## config.mk

```make
export PLATFORM = ihp-sg13g2
export DESIGN_NAME = uart_tx
export DESIGN_NICKNAME = d
export VERILOG_FILES = /design/src/rtl/uart_pkg.sv /design/src/rtl/uart_baud_gen.sv /design/src/rtl/uart_tx.sv
export SDC_FILE = /design/constraint.sdc
export NUM_CORES = 1
export LEC_CHECK = 0
export BUFFER_PORTS_ARGS = -buffer_cell sg13g2_buf_2
export CORE_MARGIN = 30
export CORE_UTILIZATION = 50
export CTS_CLUSTER_DIAMETER = 60
export DETAILED_ROUTE_END_ITERATION = 12
export PLACE_DENSITY = 0.72
export SYNTH_ARGS = -nofsm -noshare
export SYNTH_HDL_FRONTEND = slang
export SYNTH_HIERARCHICAL = 1
export SYNTH_SLANG_ARGS = --single-unit
```

## constraint.sdc

```tcl
create_clock -name clk -period 3.29 [get_ports clk]
set_input_delay 0.658 -clock clk [delete_from_list [all_inputs] [get_ports clk]]
set_output_delay 0.658 -clock clk [all_outputs]
set_load 0.01 [all_outputs]
```

## src/rtl/uart_pkg.sv

```systemverilog
// Shared UART definitions: oversample arithmetic, TX state encoding and default word size.
// Used by both the transmitter and the receiver so both ends derive identical baud timing.
package uart_pkg;

  localparam int OVERSAMPLE_RATE    = 16;
  localparam int DEFAULT_DATA_WIDTH = 8;

  typedef enum logic [2:0] {
    IDLE,
    START,
    DATA,
    PARITY,
    STOP
  } tx_state_t;

  function automatic int cycles_per_tick(input int clk_freq, input int baud_rate);
    return clk_freq / (baud_rate * OVERSAMPLE_RATE);
  endfunction

endpackage

```

## src/rtl/uart_baud_gen.sv

```systemverilog
// Bit-period counter: counts 0..BIT_CYCLES-1 while enabled and pulses bit_done_o on the last cycle.
// Held at zero when disabled or cleared, so it never free-runs between frames.
module uart_baud_gen #(
  parameter int BIT_CYCLES = 432
) (
  input  logic clk,
  input  logic rst_n,
  input  logic en_i,
  input  logic clr_i,
  output logic bit_done_o
);

  localparam int CW = (BIT_CYCLES > 1) ? $clog2(BIT_CYCLES) : 1;

  logic [CW-1:0] cnt_q, cnt_d;

  assign bit_done_o = en_i && !clr_i && (cnt_q == CW'(BIT_CYCLES - 1));

  always_comb begin
    cnt_d = cnt_q;
    if (clr_i || !en_i || bit_done_o) cnt_d = '0;
    else                              cnt_d = cnt_q + CW'(1);
  end

  always_ff @(posedge clk or negedge rst_n) begin
    if (!rst_n) cnt_q <= '0;
    else        cnt_q <= cnt_d;
  end

endmodule

```

## src/rtl/uart_tx.sv

```systemverilog
// UART transmitter: start bit, DATA_WIDTH data bits LSB first, even parity, stop bit; TxD registered.
// Optional UART_TX_PARITY_INJECT_EN adds force_parity_err to transmit inverted parity.
module uart_tx
  import uart_pkg::*;
#(
  parameter int CLK_FREQ   = 50_000_000,
  parameter int BAUD_RATE  = 115_200,
  parameter int DATA_WIDTH = DEFAULT_DATA_WIDTH
) (
  input  logic                  clk,
  input  logic                  reset,
  input  logic [DATA_WIDTH-1:0] TxData,
  input  logic                  tx_valid,
`ifdef UART_TX_PARITY_INJECT_EN
  input  logic                  force_parity_err,
`endif
  output logic                  tx_ready,
  output logic                  TxD,
  output logic                  tx_busy
);

  localparam int BIT_CYCLES = cycles_per_tick(CLK_FREQ, BAUD_RATE) * OVERSAMPLE_RATE;
  localparam int IW         = $clog2(DATA_WIDTH) + 1;

  tx_state_t             state_q, state_d;
  logic [DATA_WIDTH-1:0] shift_q, shift_d;
  logic [IW-1:0]         bit_idx_q, bit_idx_d;
  logic                  parity_q, parity_d;
  logic                  txd_q, txd_d;
  logic                  accept, bit_done, par_in;

  assign tx_ready = (state_q == IDLE);
  assign tx_busy  = !tx_ready;
  assign TxD      = txd_q;
  assign accept   = tx_valid && tx_ready;

`ifdef UART_TX_PARITY_INJECT_EN
  assign par_in = (^TxData) ^ force_parity_err;
`else
  assign par_in = ^TxData;
`endif

  uart_baud_gen #(.BIT_CYCLES(BIT_CYCLES)) u_baud (
    .clk       (clk),
    .rst_n     (reset),
    .en_i      (state_q != IDLE),
    .clr_i     (accept),
    .bit_done_o(bit_done)
  );

  // txd_d always holds the level of the *next* bit so TxD only moves on bit boundaries.
  always_comb begin
    state_d   = state_q;
    shift_d   = shift_q;
    bit_idx_d = bit_idx_q;
    parity_d  = parity_q;
    txd_d     = txd_q;
    case (state_q)
      IDLE: begin
        txd_d = 1'b1;
        if (accept) begin
          shift_d   = TxData;
          parity_d  = par_in;
          bit_idx_d = '0;
          txd_d     = 1'b0;
          state_d   = START;
        end
      end
      START: if (bit_done) begin
        txd_d   = shift_q[0];
        state_d = DATA;
      end
      DATA: if (bit_done) begin
        shift_d   = shift_q >> 1;
        bit_idx_d = bit_idx_q + IW'(1);
        if (bit_idx_q == IW'(DATA_WIDTH - 1)) begin
          txd_d   = parity_q;
          state_d = PARITY;
        end else begin
          txd_d = shift_d[0];
        end
      end
      PARITY: if (bit_done) begin
        txd_d   = 1'b1;
        state_d = STOP;
      end
      STOP: if (bit_done) state_d = IDLE;
      default: begin
        txd_d   = 1'b1;
        state_d = IDLE;
      end
    endcase
  end

  always_ff @(posedge clk or negedge reset) begin
    if (!reset) begin
      state_q   <= IDLE;
      shift_q   <= '0;
      bit_idx_q <= '0;
      parity_q  <= 1'b0;
      txd_q     <= 1'b1;
    end else begin
      state_q   <= state_d;
      shift_q   <= shift_d;
      bit_idx_q <= bit_idx_d;
      parity_q  <= parity_d;
      txd_q     <= txd_d;
    end
  end

endmodule

```

# After elaboration in Yosys (flattened, before gate mapping)

Cells that the tools add are included.

Output and inout port bits: 3
Register bits: 26
Input port bits: 11
Logic and storage cells: 57

Multiplexer cells: 20
$add $sub $neg: 2
Equality and inequality tests: 12
Bitwise gates (word level): 1
Reductions and logical operators: 16

Operator list:

| cell                  | number |
|---|---|
| $mux W3               | 6 |
| $mux W8               | 2 |
| $pmux W8 S2           | 1 |
| $pmux W3 S5           | 1 |
| $ne A2 B1 Y1 const B  | 5 |
| $add A9 B1 Y9 const B | 1 |
| $eq A9 B9 Y1 const B  | 1 |
| $mux W9               | 1 |
| $mux W4               | 2 |
| $pmux W4 S2           | 1 |
| $reduce_xor A8 Y1     | 1 |
| $eq A3 B2 Y1 const B  | 2 |
| $reduce_and A6 Y1     | 1 |
| $mux W1               | 5 |
| $pmux W1 S5           | 1 |
| $add A4 B1 Y4 const B | 1 |
| $eq A4 B3 Y1 const B  | 1 |
| $reduce_and A4 Y1     | 1 |
| $eq A3 B1 Y1 const B  | 1 |
| $eq A3 B3 Y1 const B  | 1 |
| $logic_and A1 B1 Y1   | 3 |
| $logic_not A1 Y1      | 3 |
| $logic_not A3 Y1      | 1 |
| $reduce_and A3 Y1     | 1 |
| other kinds (6)       | 7 |

# Logic depth before layout (Yosys ltp)

Gate-level depths: netlist of run 1.

Depth in word-level cells: 7
Gate-level depth with buffers: 11
Gate-level depth less buffers: 8

# Hierarchy

Netlist of run 1, hierarchy kept.

Modules (own cells, without submodules):

| module        | times used | cells each | area an instance (um^2) | seq. area each (um^2) |
|---|---|---|---|---|
| uart_tx       | 1          | 99         | 1798.0                  | 832.8 |
| uart_baud_gen | 1          | 45         | 787.4                   | 440.9 |

# Least setup slack after synthesis of run 1

No wires, ideal clock.

Path type: input -> register
From: input tx_valid
To: register bit_idx_q[1]
Buffers on the path: 1
Path slack: 1440 ps
Stages on the path: 9
Library setup time: 126 ps
Data required time: 3164 ps
Data arrival time: 1724 ps
Cell sequence: nor2b_1 -> and2_1 -> nand2b_1 -> nor3_1 -> buf_4 -> mux2_1 -> nand2_1 -> or4_2 -> o21ai_1

Cells in the longest elaborated chain, start to end: 6
Elaborated cells on any way between the ends: 7
Classes of those cells: eq/ne: 2; reduce/logical: 5

RTL lines:

| item                               | line                | text |
|---|---|---|
| start: declaration                 | uart_tx.sv:13       | `input logic tx_valid,` |
| $logic_and A1 B1 Y1                | uart_tx.sv:35       | `assign accept = tx_valid && tx_ready;` |
| named net accept                   | uart_tx.sv:30       | `logic accept, bit_done, par_in;` |
| $logic_not A1 Y1                   | uart_baud_gen.sv:17 | `assign bit_done_o = en_i && !clr_i && (cnt_q == CW'(BIT_CYCLES - 1));` |
| $logic_and A1 B1 Y1 (2 in series)  | uart_baud_gen.sv:17 |  |
| named net bit_done                 | uart_tx.sv:30       |  |
| $ne A2 B1 Y1 (no source line)      | --                  |  |
| $reduce_and A3 Y1 (no source line) | --                  |  |
| end signal: assignment             | uart_tx.sv:105      | `bit_idx_q <= bit_idx_d;` |
| end: declaration                   | uart_tx.sv:27       | `logic [IW-1:0] bit_idx_q, bit_idx_d;` |

The timed path passes the listed nets, and every way through them passes these cells.
A chain may end at the register's enable or synchronous reset.

# Worst setup path in the final report of run 1

From: input tx_valid
To: register shift_q[2]

Cells in the longest elaborated chain, start to end: 6
Elaborated cells on any way between the ends: 7
Classes of those cells: eq/ne: 2; reduce/logical: 5

RTL lines:

| item                               | line                | text |
|---|---|---|
| $logic_and A1 B1 Y1                | uart_tx.sv:35       |  |
| named net accept                   | uart_tx.sv:30       |  |
| $logic_not A1 Y1                   | uart_baud_gen.sv:17 |  |
| $logic_and A1 B1 Y1 (2 in series)  | uart_baud_gen.sv:17 |  |
| named net bit_done                 | uart_tx.sv:30       |  |
| $ne A2 B1 Y1 (no source line)      | --                  |  |
| $reduce_and A3 Y1 (no source line) | --                  |  |
| end signal: assignment             | uart_tx.sv:104      | `shift_q <= shift_d;` |
| end: declaration                   | uart_tx.sv:26       | `logic [DATA_WIDTH-1:0] shift_q, shift_d;` |

The timed path passes the listed nets, and every way through them passes these cells.

==> results of run 1 <==
## final cells by class
class                      instances  area share, %
sequential                        26          45.76
multi-input combinational        102          42.57
timing repair buffer              21          6.323
clock buffer                       5          2.608
inverter                          12          2.347
clock inverter                     2         0.3911
## per-stage QoR
stage               total power, uW  setup slack (ns)
detailed placement            661.4             1.371
floorplan                     626.2             1.440
global route                  815.7             1.438
global placement              654.7             1.387
finish                        779.6             1.563
CTS                           786.0             1.575
## power breakdown
group | internal [uW] | total (uW) | switching, uW
registers | 519 | 559 | 40.0
logic | 53.5 | 97.5 | 43.9
clock network | 58.0 | 123 | 65.3
total | 630 | 780 | 149
## worst register-to-register path, delay by kind of cell, from the launching register on
kind                   cells  stage delay, ns
AND/OR/NAND/NOR            5            0.55
buffers and inverters      2            0.38
multiplexers               2            0.33
flip-flops                 1            0.25
## final timing paths
path                                     endpoint  slack, ns
max in group asynchronous         TxD$_DFFE_PN1P_       2.30
min                        shift_q[5]$_DFFE_PN0P_       0.32
max                        shift_q[2]$_DFFE_PN0P_       1.56
min in group asynchronous  shift_q[7]$_DFFE_PN0P_       0.69
min reg2reg                shift_q[5]$_DFFE_PN0P_       0.32
max reg2reg                shift_q[2]$_DFFE_PN0P_       1.67
## synth_stat cells
cell / n / share of area [%]
a21o_1: 1 / 0.49
a21oi_1: 3 / 1.1
a221oi_1: 2 / 1.1
a22oi_1: 3 / 1.3
and2_1: 3 / 1.1
and3_1: 1 / 0.49
and4_1: 1 / 0.56
buf_2: 1 / 0.35
buf_4: 2 / 1.1
buf_8: 1 / 0.91
dfrbpq_1: 26 / 49
inv_1: 12 / 2.5
mux2_1: 17 / 12
nand2_1: 5 / 1.4
nand2_2: 1 / 0.42
nand2b_1: 2 / 0.70
nand3_1: 7 / 2.5
nand3b_1: 2 / 0.98
nand4_1: 5 / 2.1
nor2_1: 16 / 4.5
nor2_2: 1 / 0.42
nor2b_1: 2 / 0.70
nor2b_2: 1 / 0.49
nor3_1: 4 / 1.4
o21ai_1: 8 / 2.8
or2_2: 1 / 0.42
or3_2: 1 / 0.56
or4_2: 1 / 0.63
xnor2_1: 10 / 5.6
xor2_1: 4 / 2.2
## registers in the layout (all words and copies together), names as in the netlist
register      count
parity_q          1
TxD               1
bit_idx_q         4
shift_q           8
state_q           3
u_baud/cnt_q      9
## cell families after synthesis
group	count (synthesis)	synth area share [%]
xor gates and xnor gates	14	7.860
DFF	26	49.27
and+or+nand+nor	54	19.30
muxes	17	11.93
AOI/OAI and AO/OA	17	6.733
buffers and inverters	16	4.912
## placed cells by master, fill, tap and decap left out, types with 4 or more instances in the layout
cell type  Yosys  layout
dfrbpq_1      26      26
nand4_1        5       5
buf_4          2       5
nand3_1        7       7
mux2_1        17      17
buf_2          1      13
inv_1         12      14
o21ai_1        8       8
nand2_1        5       5
nor2_1        16      16
xor2_1         4       4
nor3_1         4       4
xnor2_1       10      10
buf_1          0       8
## metal layers
layer | vias up | GRT usage [%] | part of all wire (%)
Metal2 | 457 | 8.264 | 52
Metal1 | 561 | - | -
Metal4 | 0 | 0 | 2.2
Metal5 | - | 0 | 0
Metal3 | 13 | 5.667 | 46
==> metrics.md, run 1 <==
| Metric | Value |
|---|---|
| Outcome | `complete, no violations` |
| Clock Tree Buf Depth | `2` |
| Vias in the first global route | `1,083` |
| Wire length per cell | `23.90 um` |
| First-pass GRT wire length | `6588 um` |
| Fraction of layout cells with a size suffix above 1 | `14.29%` |
| MaxCap Viol Count | `0` |
| Worst slew pin tran | `0.3589 ns` |
| Max-fanout violation count | `0` |
| Synthesized flop and latch total | `26` |
| Critical Path Stages | `9` |
| Die area | `0.01740 mm^2` |
| RSZ-0062 raised after global routing | `no` |
| Metal2 Wirelength | `2072 um` |
| Sequential element share of the synthesized area | `49.27%` |
| Pre-antenna DRT Iters | `4` |
| Slew margin rel. | `85.69%` |
| Post-synth net total | `155` |
| # nets final | `179` |
| Crit start category | `primary input` |
| Grt total ovfl | `0` |
| Area grow syn2layout | `7.649%` |
| Die X | `131.9 um` |
| Critical-path cell list | `buf_2 > nor2b_1 > and2_1 > nand2b_1 > nor3_1 > mux2_1 > nand2_1 > buf_1 > mux2_1` |
| Layout Cells excl Fill | `168` |
| Worst Setup End Kind | `register` |
| Worst path buffer plus inverter count | `2` |
| R2r worst-path depth | `9` |
| Final worst-path cycle share | `52.51%` |
| VDD IR-drop max | `1.607 mV` |
| Metal4 wire length | `87 um` |
| Final Util | `57.20%` |
| Hold Crit Start | `shift_q[5]$_DFFE_PN0P_` |
| Hold WC Path Type | `register to register` |
| Diode count | `0` |
| Routed WL | `4016 um` |
| Largest net degree at the start of global routing | `9` |
| Leakage | `0.1400 uW` |
| Power Density | `280.1 mW/mm^2` |
| Worst clock skew | `0.005356 ns` |
| Mapped Area | `0.002586 mm^2` |
| Vias/cell | `6.137` |
| Final Max Slew Viols | `0` |
| Hold Slack | `0.3202 ns` |
| Flip-flop and latch area | `0.001274 mm^2` |
| Count of different cell masters after synthesis | `30` |
| Most used cell, CP | `mux2_1` |
| Via count | `1,031` |
| Hold path depth | `1` |
| Family with the most delay on the worst path | `simple AND/OR/NAND/NOR gates` |
| Worst Path Max Fanout | `8` |
| # H-tree levels | `2` |
| Metal3 wire length | `1855 um` |
| Multi-input logic area | `0.001185 mm^2` |
| Sinks on the clock net | `26` |
| Crit path from | `tx_valid` |
| Post-route cell area | `0.002783 mm^2` |
| Setup bufs post-CTS | `0` |
| Setup TNS | `0 ns` |
| Gr usage total | `3.414%` |
| Worst-skew pair later-pin latency | `0.19 ns` |
| Routed Antenna Nets | `0` |
| # setup viols final | `0` |
| Syn Area/Cell | `17.96 um^2` |
| Number of CTS-inserted buffers | `5` |
| Port Buf Inserts | `13` |
| Tmin final | `1.727 ns` |
| Initial DRC Count | `72` |
| Root Driver | `buf_4` |
| Height of the chip | `131.9 um` |
| Highest Clock Rate | `0.5789 GHz` |
| RR Startpoint | `state_q[1]$_DFFE_PN0P_` |
| Cts hold-fix bufs | `0` |
| Number of hold violations in the final report | `0` |
| Slowest-stage cell, CP | `buf_1` |
| Worst-path clk slew | `0.04 ns` |
| Initial Util | `53.13%` |
| Placed cell area | `0.002700 mm^2` |
| Critical path's largest stage delay | `0.20 ns` |
| Detail Placement HPWL | `3164 um` |
| CTS tree | `built` |
| Core Region | `0.004866 mm^2` |
| Remaining DRCs | `0` |
| Top Ports | `14` |
| Critical Path RT | `3.37 ns` |
| TAP cells | `0` |
| Synth warn | `4` |
| Post_cts resized | `0` |
| Post-Synthesis Cells | `144` |
| Initial antenna violation count | `0` |
| Critical path data arrival time | `1.80 ns` |
| GP Congestion | `0.5119` |
| Critical path class | `primary input to register` |
| Rows | `18` |
| Fillers | `280` |
| Cells after DPL | `161` |
No activity file was read; power rests on OpenSTA's default activity.
==> inputs of run 2 (changes only) <==
--- a/config.mk
+++ b/config.mk
@@ -5,6 +5,7 @@
 export SDC_FILE = /design/constraint.sdc
 export NUM_CORES = 1
 export LEC_CHECK = 0
+export ABC_AREA = 1
 export BUFFER_PORTS_ARGS = -buffer_cell sg13g2_buf_2
 export CORE_MARGIN = 30
 export CORE_UTILIZATION = 50
==> constraint.sdc (replaced) <==
create_clock -name clk -period 1.8 [get_ports clk]
set_input_delay 0.36 -clock clk [delete_from_list [all_inputs] [get_ports clk]]
set_output_delay 0.36 -clock clk [all_outputs]
set_load 0.01 [all_outputs]
==> run 2 against run 1 <==
Compared with the run above:
- combinational power grew to 6.1 times the previous value
- via count grew 14%
- critical endpoint is now shift_q[3]$_DFFE_PN0P_
- count of clock-buffer cells in the layout is the same
- cell count grew 18%
- hold slack lost 0.032 ns
- critical path depth grew 2
- largest power group unchanged
- flip-flop and latch count is the same
- register-to-register slack lost 1.4 ns
- global-route usage shrank 0.067 points
- utilization grew 0.72 points
- first-iteration DRC count grew 40%
- final area grew 0.59%
==> metrics.md, run 2 <==
| Metric | Value |
|---|---|
| Synthesized flop and latch total | `26` |
| Commonest non-fill, non-tap cell in the layout | `nand2_1` |
| Worst-skew pair later-pin latency | `0.20 ns` |
| Top_reg_cell synth | `dfrbpq_1` |
| Post-synth net total | `183` |
| Critical-path cell list | `nor2_1 > nand3_1 > inv_1 > nor2b_1 > nand3b_1 > nor3_2 > nand2_2 > nand2_2 > buf_1 > nor2_1 > a21oi_1` |
| Worst slew pin tran | `0.2241 ns` |
| Wire length per cell | `20.51 um` |
| Worst clock skew | `0.006280 ns` |
| Fillers | `271` |
| Gr usage total | `3.347%` |
| Synth area leaders | `dfrbpq_1 50%, nand2_1 8.2%, nor2_1 5.4%, o21ai_1 5.3%, a21oi_1 4.3%` |
| Hold WC Path Type | `register to register` |
| Sequential element share of the synthesized area | `49.82%` |
| Top-count cell post-synth | `nand2_1` |
| Critical path data arrival time | `1.61 ns` |
| Port Buf Inserts | `13` |
| # setup viols final | `0` |
| CP Capture Point | `shift_q[3]$_DFFE_PN0P_` |
| Initial antenna violation count | `0` |
| Clock Tree Buf Depth | `2` |
| Remaining DRCs | `0` |
| Outcome | `complete, no violations` |
| Synth top cells by count | `29 x nand2_1, 26 x dfrbpq_1, 19 x inv_1, 19 x nor2_1, 15 x o21ai_1` |
| Power Density | `686.2 mW/mm^2` |
| # H-tree levels | `2` |
| Critical path's largest stage delay | `0.27 ns` |
| R2r worst-path depth | `11` |
| Diode count | `0` |
| Largest net degree at the start of global routing | `9` |
| Mapped Area | `0.002556 mm^2` |
| RSZ-0062 raised after global routing | `no` |
| TAP cells | `0` |
| Worst Setup End Kind | `register` |
| Final Max Slew Viols | `0` |
| Pre-antenna DRT Iters | `4` |
| Leakage | `0.1375 uW` |
| VDD IR-drop max | `14.90 mV` |
| CTS tree | `built` |
| Fraction of layout cells with a size suffix above 1 | `15.58%` |
| Initial Util | `52.89%` |
| Rows | `18` |
| Sinks on the clock net | `26` |
| Die area | `0.01729 mm^2` |
| RR Startpoint | `state_q[0]$_DFFE_PN0P_` |
| Routed WL | `4081 um` |
| Slew margin rel. | `91.06%` |
| Crit start category | `register` |
| Grt total ovfl | `0` |
| Vias/cell | `5.930` |
| Final worst-path cycle share | `85.49%` |
| Max-fanout violation count | `0` |
| Metal4 wire length | `136 um` |
| Post-layout worst setup margin | `0.2613 ns` |
| Slowest-stage cell, CP | `dfrbpq_1` |
| Worst Path Max Fanout | `8` |
| Critical Path RT | `1.88 ns` |
| Critical path class | `register to register` |
| Reg-to-reg slack, setup | `0.26 ns` |
| Synth area leader | `dfrbpq_1` |
| Max reg flops | `9` |
| Biggest regs | `u_baud/cnt_q: 9 flops, shift_q: 8 flops, bit_idx_q: 4 flops` |
| Detail Placement HPWL | `3253 um` |
| # nets final | `210` |
| Commonest non-fill, non-tap cells in the layout | `29 x nand2_1, 26 x dfrbpq_1, 21 x inv_1` |
| Syn Area/Cell | `14.86 um^2` |
| Reg with most FFs | `u_baud/cnt_q` |
| Synth warn | `4` |
| MaxCap Viol Count | `0` |
| GP Congestion | `0.4976` |
| Vias in the first global route | `1,174` |
| Crit path from | `state_q[0]$_DFFE_PN0P_` |
| Number of CTS-inserted buffers | `5` |
| Metal3 wire length | `1802 um` |
| Worst-path clk slew | `0.05 ns` |
| Routed Antenna Nets | `0` |
| Tmin final | `1.539 ns` |
| Number of hold violations in the final report | `0` |
| Highest Clock Rate | `0.6499 GHz` |
| Top Ports | `14` |
| Setup TNS | `0 ns` |
| Count of different cell masters after synthesis | `22` |
| Via count | `1,180` |
| Core Region | `0.004834 mm^2` |
| Height of the chip | `131.5 um` |
| Die X | `131.5 um` |
| DP Worst Slack | `0.1065 ns` |
| Initial DRC Count | `101` |
| Area grow syn2layout | `9.510%` |
| First-pass GRT wire length | `6480 um` |
| Post-Synthesis Cells | `172` |
| Final Util | `57.92%` |
| Yosys top cell area share | `49.82%` |
| Worst flop-to-flop path endpoint | `shift_q[3]$_DFFE_PN0P_` |
| Metal2 Wirelength | `2142 um` |
| Root Driver | `buf_4` |
[run 2: changes by cell type after synthesis, moves of 4 or more]
| cell | before | now |
|---|---|---|
| o21ai_1 | 8 | 15 |
| inv_1 | 12 | 19 |
| nand2b_1 | 2 | 8 |
| nand4_1 | 5 | 0 |
| a21oi_1 | 3 | 12 |
| nand2_1 | 5 | 29 |
| mux2_1 | 17 | 0 |
| nor3_1 | 4 | 8 |
| xnor2_1 | 10 | 6 |
[run 2: area by class of cell]
| class | count | area [um^2] | area share (%) |
|---|---|---|---|
| multi-input combinational | 125 | 1152 | 41.15 |
| sequential | 26 | 1274 | 45.50 |
| clock buffer | 5 | 72.58 | 2.592 |
| inverter | 20 | 114.3 | 4.083 |
| clock inverter | 2 | 10.89 | 0.3889 |
| timing repair buffer | 21 | 176.0 | 6.286 |
[run 2: cells by family after synthesis]
logic type | after synthesis | share of synthesized area (%)
flops | 26 | 49.82
buf+inv | 21 | 5.394
xor+xnor | 9 | 5.110
compound gates | 29 | 10.65
simple gates | 87 | 29.03
[run 2: worst min-delay path by stage]
stage | startpoint | to | slack, ns | depth (start not counted)
3_5_place_dp | u_baud/cnt_q[0]$_DFF_PN0_ | u_baud/cnt_q[0]$_DFF_PN0_ | 0.27 | 1
2_1_floorplan | u_baud/cnt_q[0]$_DFF_PN0_ | u_baud/cnt_q[0]$_DFF_PN0_ | 0.26 | 1
6_report | u_baud/cnt_q[0]$_DFF_PN0_ | u_baud/cnt_q[0]$_DFF_PN0_ | 0.29 | 1
4_1_cts | u_baud/cnt_q[0]$_DFF_PN0_ | u_baud/cnt_q[0]$_DFF_PN0_ | 0.29 | 1
3_3_place_gp | u_baud/cnt_q[0]$_DFF_PN0_ | u_baud/cnt_q[0]$_DFF_PN0_ | 0.27 | 1
5_1_grt | u_baud/cnt_q[0]$_DFF_PN0_ | u_baud/cnt_q[0]$_DFF_PN0_ | 0.29 | 1
[run 2: critical path, delay by kind of cell, from the launching register on]
kind / cells / cell delay [ns]
buffers and inverters: 2 / 0.24
AOI/OAI and AO/OA: 1 / 0.07
DFF: 1 / 0.27
and+or+nand+nor: 8 / 0.83
[run 2: repair_timing]
item | CTS | global route
gates resized for setup | 0 | 1
hold buffers | 0 | 0
setup buffers | 0 | 0
endpoints found under the setup margin | 0 | 1
[run 2: per-stage QoR]
| stage | hold WS (ns) | total power, uW | std cells | area (um^2) |
|---|---|---|---|---|
| after global routing | 0.2949 | 2037 | 199 | 2800 |
| after CTS | 0.2884 | 1937 | 199 | 2792 |
| after global placement | 0.2703 | 1674 | 192 | 2709 |
| final | 0.2886 | 1921 | 199 | 2800 |
| after floorplan | 0.2587 | 1526 | 172 | 2556 |
| after detailed placement | 0.2747 | 1704 | 192 | 2709 |
[run 2: report_power, final]
group          internal (uW)  switching [uW]
Combinational            227             367
Sequential              1020            79.7
Clock                    106             125
[run 2: per-layer routing]
metal   global-route usage, %  share of wire (%)  vias up
Metal1                      -                  -      627
Metal2                  8.327                 52      529
Metal3                  5.321                 44       24
Metal4                0.07831                3.3        0
Metal5                      0                  0        -
==> inputs of run 3 (changes only) <==
--- a/config.mk
+++ b/config.mk
@@ -12,6 +12,7 @@
 export CTS_CLUSTER_DIAMETER = 60
 export DETAILED_ROUTE_END_ITERATION = 12
 export PLACE_DENSITY = 0.72
+export SLEW_MARGIN = 10
 export SYNTH_ARGS = -nofsm -noshare
 export SYNTH_HDL_FRONTEND = slang
 export SYNTH_HIERARCHICAL = 1
==> constraint.sdc (replaced) <==
create_clock -name clk -period 1.5 [get_ports clk]
set_input_delay 0.3 -clock clk [delete_from_list [all_inputs] [get_ports clk]]
set_output_delay 0.3 -clock clk [all_outputs]
set_load 0.01 [all_outputs]
==> run 3 against run 2 <==
Compared with the run above:
- wire length down 0.39%
- cell count increased by 2.5%
- clock power rose by 18%
- largest power group unchanged
- power grew 22%
- critical path depth is the same
==> metrics.md, run 3 (synthesis gave the netlist of run 2 again) <==
| Metric | Value |
|---|---|
| Outcome | `complete, no violations` |
| Hold path depth | `3` |
| Placed cell area | `0.002769 mm^2` |
| Tmin final | `1.364 ns` |
| Critical path class | `register to register` |
| TAP cells | `0` |
| # nets final | `215` |
| Metal4 wire length | `67 um` |
| Routed Antenna Nets | `0` |
| Worst flop-to-flop path endpoint | `shift_q[0]$_DFFE_PN0P_` |
| Final Util | `59.20%` |
| Initial antenna violation count | `0` |
| Highest Clock Rate | `0.7332 GHz` |
| Root Driver | `buf_4` |
| CTS tree | `built` |
| Die area | `0.01729 mm^2` |
| Worst Setup End Kind | `register` |
| Worst path buffer plus inverter count | `2` |
| Hold WC Path Type | `primary input to register` |
| Number of CTS-inserted buffers | `5` |
| Via count | `1,175` |
| Remaining DRCs | `0` |
| Biggest regs | `u_baud/cnt_q: 9 flops, shift_q: 8 flops, bit_idx_q: 4 flops` |
| First-pass GRT wire length | `6624 um` |
| Max reg flops | `9` |
| GP Congestion | `0.4995` |
| MaxCap Viol Count | `0` |
| Flop pwr share | `55.0%` |
| Setup TNS | `0 ns` |
| Gr usage total | `3.318%` |
| Vias in the first global route | `1,164` |
| Slowest-stage cell, CP | `dfrbpq_2` |
| Routed WL | `4065 um` |
| NetSw | `689.0 uW` |
| DP Worst Slack | `0.02404 ns` |
| Clock network power share | `11.6%` |
| Metal3 wire length | `1769 um` |
| Worst clock skew | `0.004292 ns` |
| Hold Crit Start | `TxData[7]` |
| WHS Endpoint | `shift_q[7]$_DFFE_PN0P_` |
| # H-tree levels | `2` |
| # setup viols final | `0` |
| Area grow syn2layout | `11.92%` |
| Combinational cell fraction of total power | `33.4%` |
| RR Startpoint | `state_q[1]$_DFFE_PN0P_` |
| Post-layout worst setup margin | `0.1361 ns` |
| VDD IR-drop max | `5.095 mV` |
| Core Region | `0.004834 mm^2` |
| Final worst-path cycle share | `90.92%` |
| Largest net degree at the start of global routing | `9` |
| Metal2 Wirelength | `2228 um` |
| Port Buf Inserts | `13` |
| Commonest non-fill, non-tap cell in the layout | `nand2_1` |
| Switching Share | `29.36%` |
| Grt total ovfl | `0` |
| Reg-to-reg slack, setup | `0.14 ns` |
| Crit start category | `register` |
| Family with the most delay on the worst path | `simple AND/OR/NAND/NOR gates` |
| Leakage | `0.1347 uW` |
| Initial Util | `52.89%` |
| Pre-antenna DRT Iters | `4` |
| Worst Path Max Fanout | `8` |
| Max-fanout violation count | `0` |
| Height of the chip | `131.5 um` |
| Die X | `131.5 um` |
| Initial DRC Count | `59` |
| Worst-path clk slew | `0.05 ns` |
| Slew margin rel. | `90.64%` |
| Final Max Slew Viols | `0` |
| Internal | `1657 uW` |
| Critical Path RT | `1.56 ns` |
| Critical path's largest stage delay | `0.23 ns` |
| Highest metal used | `Metal4` |
| Worst slew pin tran | `0.2346 ns` |
| Number of hold violations in the final report | `0` |
| Top Ports | `14` |
| Wire length per cell | `19.93 um` |
| Power Density | `820.0 mW/mm^2` |
| Diode count | `0` |
| Sinks on the clock net | `26` |
| Worst-skew pair later-pin latency | `0.19 ns` |
| Post-route cell area | `0.002861 mm^2` |
| Commonest non-fill, non-tap cells in the layout | `29 x nand2_1, 25 x dfrbpq_1, 21 x inv_1` |
| Critical path data arrival time | `1.43 ns` |
| RSZ-0062 raised after global routing | `no` |
| Fraction of layout cells with a size suffix above 1 | `16.67%` |
| Rows | `18` |
| Reg with most FFs | `u_baud/cnt_q` |
| Clock Tree Buf Depth | `2` |
| Critical-path cell list | `nor2_1 > nand3_1 > inv_1 > nor2b_1 > nand3b_1 > nor3_2 > nand2_2 > nand2_2 > buf_4 > nor2_1 > a21oi_1` |
| R2r worst-path depth | `11` |
| Detail Placement HPWL | `3261 um` |
| Vias/cell | `5.760` |
run 3: how the worst max path moves through the flow:
stage | from | endpoint | slack, ns | depth (start not counted)
after floorplan | state_q[0]$_DFFE_PN0P_ | state_q[1]$_DFFE_PN0P_ | 0.18 | 9
after global placement | tx_valid | state_q[1]$_DFFE_PN0P_ | 0.09 | 10
after detailed placement | tx_valid | shift_q[0]$_DFFE_PN0P_ | 0.02 | 11
after CTS | state_q[1]$_DFFE_PN0P_ | shift_q[0]$_DFFE_PN0P_ | 0.07 | 11
after global routing | state_q[1]$_DFFE_PN0P_ | shift_q[0]$_DFFE_PN0P_ | 0.02 | 11
final | state_q[1]$_DFFE_PN0P_ | shift_q[0]$_DFFE_PN0P_ | 0.14 | 11
run 3: final cells by class:
cell class | count | area, um^2
clock inverter | 2 | 10.89
inverter | 20 | 114.3
timing repair buffer | 26 | 235.9
multi-input combinational | 125 | 1152
clock buffer | 5 | 72.58
fill | 273 | 1972
sequential | 26 | 1276
run 3: timing repair:
action                                 4_1_cts  5_1_grt
endpoints found under the hold margin        0        0
resized for setup                            1        1
setup buffers                                0        0
hold buffers                                 0        0
setup endpoints to repair                    1        4
run 3: worst register-to-register path: cells and delay by family, from the launching register on:
| kind | cells | stage delay (ns) |
|---|---|---|
| buf+inv | 2 | 0.20 |
| simple gates | 8 | 0.72 |
| compound gates | 1 | 0.09 |
| flops | 1 | 0.23 |
run 3: stage by stage:
step / hold slack [ns] / std cells / total power [uW]
after global placement: 0.2710 / 197 / 2053
after global routing: 0.2751 / 204 / 2488
after CTS: 0.2779 / 204 / 2361
after detailed placement: 0.2785 / 197 / 2082
final: 0.2861 / 204 / 2346
after floorplan: 0.2587 / 172 / 1832
run 3: metal layers:
layer   vias up  global-route usage [%]
Metal5        -                       0
Metal2      515                   8.248
Metal1      637                       -
Metal3       23                   5.341
Metal4        0                       0
run 3: power groups by stage:
stage | registers (uW) | logic (uW) | clock network (uW)
after global routing | 1310 | 873 | 308
after detailed placement | 1300 | 781 | 0
after global placement | 1300 | 754 | 0
final | 1290 | 783 | 273
after floorplan | 1300 | 532 | 0
after CTS | 1290 | 789 | 283
